$ cat src/rtl/seq_divider_pkg.sv
// Shared types and sizing for the iterative restoring divider.
// Imported by the divider top and its datapath step.
package seq_divider_pkg;

  localparam int DW_DEF = 16;
  localparam int VW_DEF = 8;

  // Counter width for a given dividend width; never narrower than one bit.
  function automatic int cnt_w(input int dw);
    return (dw > 1) ? $clog2(dw) : 1;
  endfunction

  localparam int CNT_W = cnt_w(DW_DEF);

  typedef enum logic {
    IDLE = 1'b0,
    RUN  = 1'b1
  } state_e;

endpackage

$ cat src/rtl/seq_divider_div_step.sv
// One restoring-division step: shift in the next dividend bit,
// then subtract the divisor if it fits.
module div_step #(
  parameter int VW = 8
) (
  input  logic [VW-1:0] r_in,
  input  logic          bit_in,
  input  logic [VW-1:0] v,
  output logic [VW-1:0] r_out,
  output logic          q_bit
);

  logic [VW:0] r_shift;
  logic [VW:0] diff;

  always_comb begin
    r_shift = {r_in, bit_in};
    diff    = r_shift - {1'b0, v};
    q_bit   = (r_shift >= {1'b0, v});
    // Either branch is below v, so the result always fits in VW bits.
    r_out   = VW'(q_bit ? diff : r_shift);
  end

endmodule

$ cat src/rtl/seq_divider.sv
// Iterative unsigned restoring divider, one quotient bit per clock.
// Handshake: start is taken only while busy=0; done pulses for one cycle and results hold until the next completion.
module seq_divider
  import seq_divider_pkg::*;
#(
  parameter int DW = DW_DEF,
  parameter int VW = VW_DEF
) (
  input  logic          clk,
  input  logic          reset,
  input  logic          start,
  input  logic [DW-1:0] dividend,
  input  logic [VW-1:0] divisor,
  output logic          busy,
  output logic          done,
  output logic [DW-1:0] quotient,
  output logic [VW-1:0] remainder,
  output logic          div_by_zero,
  output state_e        state_dbg
);

  localparam int CW = cnt_w(DW);

  state_e        state_q, state_d;
  logic [CW-1:0] cnt_q, cnt_d;
  logic [DW-1:0] d_q, d_d;
  logic [VW-1:0] v_q, v_d;
  // The partial remainder after each step is below v, so VW bits are enough to store it.
  logic [VW-1:0] r_q, r_d;
  // The final quotient bit comes straight from the last step, so DW-1 bits are stored.
  logic [DW-2:0] q_q, q_d;
  logic          busy_q, busy_d;
  logic          done_q, done_d;
  logic [DW-1:0] quotient_q, quotient_d;
  logic [VW-1:0] remainder_q, remainder_d;
  logic          dbz_q, dbz_d;

  logic [VW-1:0] step_r;
  logic          step_q;

  div_step #(.VW(VW)) u_step (
    .r_in   (r_q),
    .bit_in (d_q[DW-1]),
    .v      (v_q),
    .r_out  (step_r),
    .q_bit  (step_q)
  );

  always_comb begin
    state_d     = state_q;
    cnt_d       = cnt_q;
    d_d         = d_q;
    v_d         = v_q;
    r_d         = r_q;
    q_d         = q_q;
    busy_d      = busy_q;
    done_d      = 1'b0;
    quotient_d  = quotient_q;
    remainder_d = remainder_q;
    dbz_d       = dbz_q;
    case (state_q)
      IDLE: begin
        if (busy_q) begin
          // Zero divisor accepted on the previous edge: finish it now.
          done_d      = 1'b1;
          busy_d      = 1'b0;
          quotient_d  = '1;
          remainder_d = d_q[VW-1:0];
          dbz_d       = 1'b1;
        end else if (start) begin
          d_d    = dividend;
          v_d    = divisor;
          r_d    = '0;
          q_d    = '0;
          cnt_d  = CW'(DW - 1);
          busy_d = 1'b1;
          if (divisor != '0) state_d = RUN;
        end
      end
      RUN: begin
        d_d   = {d_q[DW-2:0], 1'b0};
        r_d   = step_r;
        q_d   = {q_q[DW-3:0], step_q};
        cnt_d = cnt_q - 1'b1;
        if (cnt_q == '0) begin
          quotient_d  = {q_q, step_q};
          remainder_d = step_r;
          dbz_d       = 1'b0;
          done_d      = 1'b1;
          busy_d      = 1'b0;
          state_d     = IDLE;
        end
      end
      default: state_d = IDLE;
    endcase
  end

  always_ff @(posedge clk) begin
    if (reset) begin
      state_q     <= IDLE;
      cnt_q       <= '0;
      d_q         <= '0;
      v_q         <= '0;
      r_q         <= '0;
      q_q         <= '0;
      busy_q      <= 1'b0;
      done_q      <= 1'b0;
      quotient_q  <= '0;
      remainder_q <= '0;
      dbz_q       <= 1'b0;
    end else begin
      state_q     <= state_d;
      cnt_q       <= cnt_d;
      d_q         <= d_d;
      v_q         <= v_d;
      r_q         <= r_d;
      q_q         <= q_d;
      busy_q      <= busy_d;
      done_q      <= done_d;
      quotient_q  <= quotient_d;
      remainder_q <= remainder_d;
      dbz_q       <= dbz_d;
    end
  end

  assign busy        = busy_q;
  assign done        = done_q;
  assign quotient    = quotient_q;
  assign remainder   = remainder_q;
  assign div_by_zero = dbz_q;
  assign state_dbg   = state_q;

endmodule
$ cat config.mk
export PLATFORM = ihp-sg13g2
export DESIGN_NAME = seq_divider
export DESIGN_NICKNAME = d
export VERILOG_FILES = /design/src/rtl/seq_divider_pkg.sv /design/src/rtl/seq_divider_div_step.sv /design/src/rtl/seq_divider.sv
export SDC_FILE = /design/constraint.sdc
export NUM_CORES = 1
export LEC_CHECK = 0
export BUFFER_PORTS_ARGS = -buffer_cell sg13g2_buf_1
export CORE_ASPECT_RATIO = 0.7
export CORE_MARGIN = 22
export CORE_UTILIZATION = 45
export DETAILED_ROUTE_END_ITERATION = 6
export PLACE_DENSITY = 0.66
export SLEW_MARGIN = 25
export SYNTH_ARGS = -nofsm -noshare
export SYNTH_HDL_FRONTEND = slang
export SYNTH_SLANG_ARGS = --single-unit
export TNS_END_PERCENT = 10
$ cat constraint.sdc
create_clock -name clk -period 2.3 [get_ports clk]
set_input_delay 0.23 -clock clk [delete_from_list [all_inputs] [get_ports clk]]
set_output_delay 0.23 -clock clk [all_outputs]
set_load 0.02 [all_outputs]
==> impl_results.md, run 1 <==
- Number of synthesized register bits: 79
- Via density: 5.37
- Rel. slew slack: 83.9%
- TritonCTS Sinks: 79
- Clock power share: 37.4%
- TritonCTS buffer count: 17
- Post-synthesis sequential area ratio: 52.9%
- Core area: 16100 um^2
- FP Rows: 28
- Area Overhead vs Synth: 23.5%
- Hold_sp: divisor[4]
- Unrepaired setup endpoints after global routing: no
- Number of routed nets with antenna violations: 0
- CTS root buf: buf_8
- Reg2Reg Depth: 9
- Setup slack after layout: 558 ps
- # Taps: 0
- Full die area: 29600 um^2
- Crit path max fanout: 8
- I/O pins: 55
- Final non-filler cell total: 612
- Dpl ws: 580 ps
- Final instance area: 9040 um^2
- First-pass GRT wire length: 22200 um
- Max Cap Viol: 0
- WP data arrival: 1890 ps
- Reg2reg setup slack: 560 ps
- Avg Inst Size Synth: 16.2 um^2
- Post-Syn Instances: 453
- DRC viols: 0
- Avg WL per Cell: 22.7 um
- Final wirelength: 13900 um
- CTS tree: built
- Post-CTS sizing: 0
- CTS Buffer Depth: 2
- HPWL after detailed placement: 10900 um
- WHS Path Cells: 3
- Antenna cells: 0
- Distinct cell type count after synthesis: 29
- Initial Utilization: 45.4%
- Post-Syn Area: 7320 um^2
- CTS clock-pin slew for the worst setup and hold paths: 30 ps
- Final worst path period share: 75.7%
- Power density cells: 441 nW/um^2
- Crit path capture type: register
- Ys flop type: dfrbpq_1
- H-tree levels: 4
- Pins over their fanout limit: 1
- Power share of the combinational group: 11.3%
- Hold Crit Endpoint: v_q[4]
- Layout cell share with drive strength beyond 1: 3.59%
- Failing checks: max-fanout violations
- LEAKAGE: 486 nW
- Peak VDD IR: 7.34 mV
- GR Util All Layers: 6.65%
- Fillcell total: 908
- Final setup fails: 0
- Psw: 776 uW
- Final hold viol count: 0
- CTS Hold Buffers Added: 0
- Pre-antenna DRT Iters: 4
- Post-CTS setup buffer count: 0
- Gpl congestion: 0.510
- Final core utilization: 56.1%
- Die X: 196 um
- Pwr Total: 3.98 mW
- Final hold slack: 120 ps
- Setup TNS: 0 ps
- Least-Margin Pin Slew: 403 ps
- Iter 0 DRT Violations: 168
- Pint: 3.21 mW
- Critical Path Source Type: register
- Pin count of the biggest net entering global routing: 17
- Status: finished with violations
- Max Clock Freq: 574 MHz
- Hold Crit Class: input pin to register
- Crit path kind: register to register
- Initial antenna violation count: 0
- Seq pwr share: 51.4%
- Number of global-route vias before repair: 3538
- Final-stage net count: 640
- Reg-to-Reg Start: r_q[0]
- Vias: 3285
- Post-Place Cells: 594
- DP Area: 8280 um^2
- Die span in y: 151 um
- PortBufs: 54
- Syn. warnings: 1
- Switching share of power: 19.5%
- Worst Skew: 6.42 ps
- RR Endpoint: remainder[5]
- Final Max Slew Viols: 0
- Total grt overflow: 0
- Critical Path RT: 2450 ps
- Fin crit period: 1740 ps
- Skew-Pair Late Insertion Delay: 300 ps
-- cells in the final DEF, fill, tap and decap left out, types with 13 or more instances in the layout --
cell       n
a21oi_1   54
and2_1    18
buf_1     90
buf_16    16
dfrbpq_1  79
inv_1     13
mux2_1    16
nand2_1   68
nand2b_1  13
nor2_1    62
nor3_1    29
o21ai_1   22
tiehi     79
-- Yosys cell counts, types with 4 or more instances --
cell / number / area, um^2
mux2_1: 16 / 290
nand2_1: 68 / 494
inv_1: 12 / 65.3
o21ai_1: 22 / 200
xnor2_1: 6 / 87.1
nor3_1: 29 / 263
xor2_1: 4 / 58.1
nor2_1: 62 / 450
dfrbpq_1: 79 / 3870
nor4_1: 4 / 43.5
nor2b_1: 9 / 81.6
a221oi_1: 10 / 145
buf_1: 21 / 152
a21oi_1: 54 / 490
a21o_1: 5 / 63.5
nand2b_1: 13 / 118
and2_1: 18 / 163
-- sequential cells by signal, summed over array words and instances, names as in the netlist, 4 cells and up --
register	count
v_q	8
remainder	8
d_q	16
q_q	15
cnt_q	4
r_q	8
quotient	16
-- worst max path at each step --
stage | startpoint | endpoint | slack, ps | cells after the start
6_report | r_q[0] | remainder[5] | 560 | 9
5_1_grt | r_q[0] | remainder[1] | 390 | 9
4_1_cts | r_q[0] | remainder[5] | 560 | 9
3_5_place_dp | r_q[0] | remainder[5] | 580 | 9
3_3_place_gp | r_q[0] | remainder[1] | 650 | 9
2_1_floorplan | v_q[0] | remainder[5] | 900 | 9
-- power groups by stage --
stage | combinational (mW) | clock [mW] | sequential (mW)
after CTS | 0.450 | 1.51 | 2.05
after global placement | 0.441 | 0 | 2.06
after detailed placement | 0.448 | 0 | 2.06
after floorplan | 0.310 | 0 | 2.08
after global routing | 0.503 | 1.56 | 2.06
final | 0.449 | 1.49 | 2.05
-- layout make-up --
cell class | instances | area (um^2) | share of cell area [%]
sequential | 79 | 3870 | 42.8
multi-input combinational | 334 | 3120 | 34.5
inverter | 12 | 65.3 | 0.723
tie | 79 | 573 | 6.35
clock inverter | 1 | 5.44 | 0.0602
clock buffer | 17 | 749 | 8.29
timing repair buffer | 90 | 653 | 7.23
-- cells by family after synthesis --
group | Yosys count | share of synthesized area [%]
muxes | 18 | 4.51
and+or+nand+nor | 214 | 23.7
buffers and inverters | 39 | 4.41
AOI/OAI and AO/OA | 92 | 12.4
DFF | 79 | 52.9
xor gates and xnor gates | 10 | 1.98
other | 1 | 0.0992
-- metal layers --
layer   routed length, um  GRT usage (%)  up-vias
Metal5                  0              0        -
Metal4                293          0.110        0
Metal3               6700           11.3       49
Metal1                  -              -     1818
Metal2               6890           15.7     1418
-- worst max-delay path: stages (launching register included) --
cell	delay (ps)
dfrbpq_1	220
nand2b_1	100
a221oi_1	200
o21ai_1	240
nor3_1	190
nor2b_2	70
buf_1	150
or3_1	170
a21o_1	130
a221oi_1	130
(Power assumes the default switching activity.)
==> inputs of run 2 (changes only) <==
Settings changed: PLACE_DENSITY 0.66 to 0.69.
Clock period 2.3 ns to 1.43 ns, I/O delays scaled along.
==> impl_results.md, run 2 (same netlist as run 1, synthesis figures left out) <==
- Number of buffers and inverters on the critical path: 1 (unchanged)
- Critical-path top delay cell: dfrbpq_2
- Final wirelength: 14300 um (+3.1%)
- Initial Utilization: 45.4% (unchanged)
- Antenna cells: 0 (unchanged)
- I/O pins: 55 (unchanged)
- Initial antenna violation count: 0 (unchanged)
- Unrepaired setup endpoints after global routing: yes
- Max Cap Viol: 0 (unchanged)
- First-pass GRT wire length: 22600 um (+1.7%)
- CTS Hold Buffers Added: 0 (unchanged)
- Critical Path Source Type: register
- CP peak stage delay: 190 ps (-50 ps)
- TritonCTS Sinks: 79 (unchanged)
- Die X: 196 um (unchanged)
- Fin crit period: 1460 ps (-279 ps)
- Post-Place Cells: 622 (+4.7%)
- Pin count of the biggest net entering global routing: 17 (unchanged)
- Final worst path period share: 102% (+27 points)
- Rel. slew slack: 81.3% (-2.6 points)
- Skew-Pair Late Insertion Delay: 290 ps (about the same)
- Final setup fails: 8 (+8)
- Max Clock Freq: 684 MHz (+19%)
- Least-Margin Pin Slew: 469 ps (+66.0 ps)
- Gpl congestion: 0.515 (+0.92%)
- HPWL after detailed placement: 11400 um (+4.0%)
- Final-stage net count: 675 (+5.5%)
- Die span in y: 151 um (unchanged)
- Failing checks: max-fanout violations, negative setup slack
- Total grt overflow: 0 (unchanged)
- Final core utilization: 58.0% (+1.9 points)
- CTS root buf: buf_8
- Crit path capture type: register
- Critical Path RT: 1580 ps (-870 ps)
- H-tree levels: 4 (unchanged)
- CTS Buffer Depth: 2 (unchanged)
- PortBufs: 54 (unchanged)
- CTS tree: built
- Final hold viol count: 0 (unchanged)
- FP Rows: 28 (unchanged)
- Crit path kind: register to register
- WP data arrival: 1610 ps (-280 ps)
- Area Overhead vs Synth: 27.6%
- Pins over their fanout limit: 1 (unchanged)
- Peak VDD IR: 13.4 mV (+83%)
- Status: finished with violations
- Worst Skew: 3.70 ps (-2.72 ps)
- Pwr Total: 6.49 mW (+63%)
- Final Max Slew Viols: 0 (unchanged)
- Hold Crit Class: input pin to register
- CP cell instances: nand2b_1, a21o_1, a221oi_1, or2_2, nor2b_2, buf_2, o21ai_1, a21o_1, a221oi_1
- Power density cells: 695 nW/um^2 (+58%)
- Most frequent cells in the layout: buf_1 (115), tiehi (79), dfrbpq_1 (76)
- # Taps: 0 (unchanged)
- Pre-antenna DRT Iters: 4 (unchanged)
- LEAKAGE: 467 nW (-4.0%)
- Full die area: 29600 um^2 (unchanged)
- Crit path max fanout: 8 (unchanged)
- Number of routed nets with antenna violations: 0 (unchanged)
- Setup slack after layout: -32.2 ps (-591 ps)
- DRC viols: 0 (unchanged)
- Commonest non-fill, non-tap cell in the layout: buf_1
- CTS clock-pin slew for the worst setup and hold paths: 30 ps (about the same)
- Core area: 16100 um^2 (unchanged)
- CP delay by family, top: compound AO/OA/AOI/OAI gates
- Dpl ws: -68.3 ps (-648 ps)
- Avg WL per Cell: 22.1 um (-2.5%)
- GR Util All Layers: 6.77% (+0.12 points)
- Number of global-route vias before repair: 3648 (+3.1%)
- TritonCTS buffer count: 17 (unchanged)
- Final non-filler cell total: 647 (+5.7%)
- Vias: 3503 (+6.6%)
- Iter 0 DRT Violations: 190 (+13%)
- Layout cell share with drive strength beyond 1: 6.18% (+2.6 points)
- Via density: 5.41 (+0.87%)
-- run 2: timing repair --
item                       4_1_cts  5_1_grt
resized for setup                9        5
setup endpoints to repair       16       26
cloned                           0        0
setup buffers                    4        3
pin swaps                       11        9
-- run 2: layout make-up --
class | instances | area, um^2
multi-input combinational | 334 | 3150
sequential | 79 | 3880
inverter | 12 | 65.3
timing repair buffer | 125 | 925
clock buffer | 17 | 749
clock inverter | 1 | 5.44
tie | 79 | 573
fill | 883 | 6760
-- run 2: worst reg2reg max path: cells and delay by family, from the launching register on --
family / cells / stage delay [ps]
AOI/OAI and AO/OA: 5 / 600
DFF: 1 / 190
buffers and inverters: 1 / 130
and+or+nand+nor: 3 / 400
-- run 2: power breakdown --
group / internal (mW) / total, mW / switching (mW)
combinational: 0.336 / 0.826 / 0.490
clock: 1.67 / 2.38 / 0.705
sequential: 3.21 / 3.28 / 0.0697
-- run 2: per-stage QoR --
stage	hold WS, ps	cell area, um^2	TNS [ps]
after global placement	286	8490	-3.13
after floorplan	249	7890	0
after global routing	13.8	9340	-1850
final	32.5	9340	-106
after CTS	9.38	9300	-72.6
after detailed placement	291	8490	-256
-- run 2: layer usage --
layer	routed length, um	GRT usage (%)	vias up	share of wire [%]
Metal1	-	-	1892	-
Metal2	7410	16.6	1561	52
Metal3	6660	11.2	50	47
Metal4	228	0	0	1.6
Metal5	0	0	-	0
-- run 2: path summary, 6_finish.rpt --
path	start	cells after the start	end	slack (ps)
setup / recovery	r_q[4]	9	remainder[1]	-30
hold / removal	divisor[5]	3	v_q[5]	30
setup reg to reg	r_q[4]	9	remainder[1]	-30
hold reg to reg	d_q[14]	2	d_q[15]	300
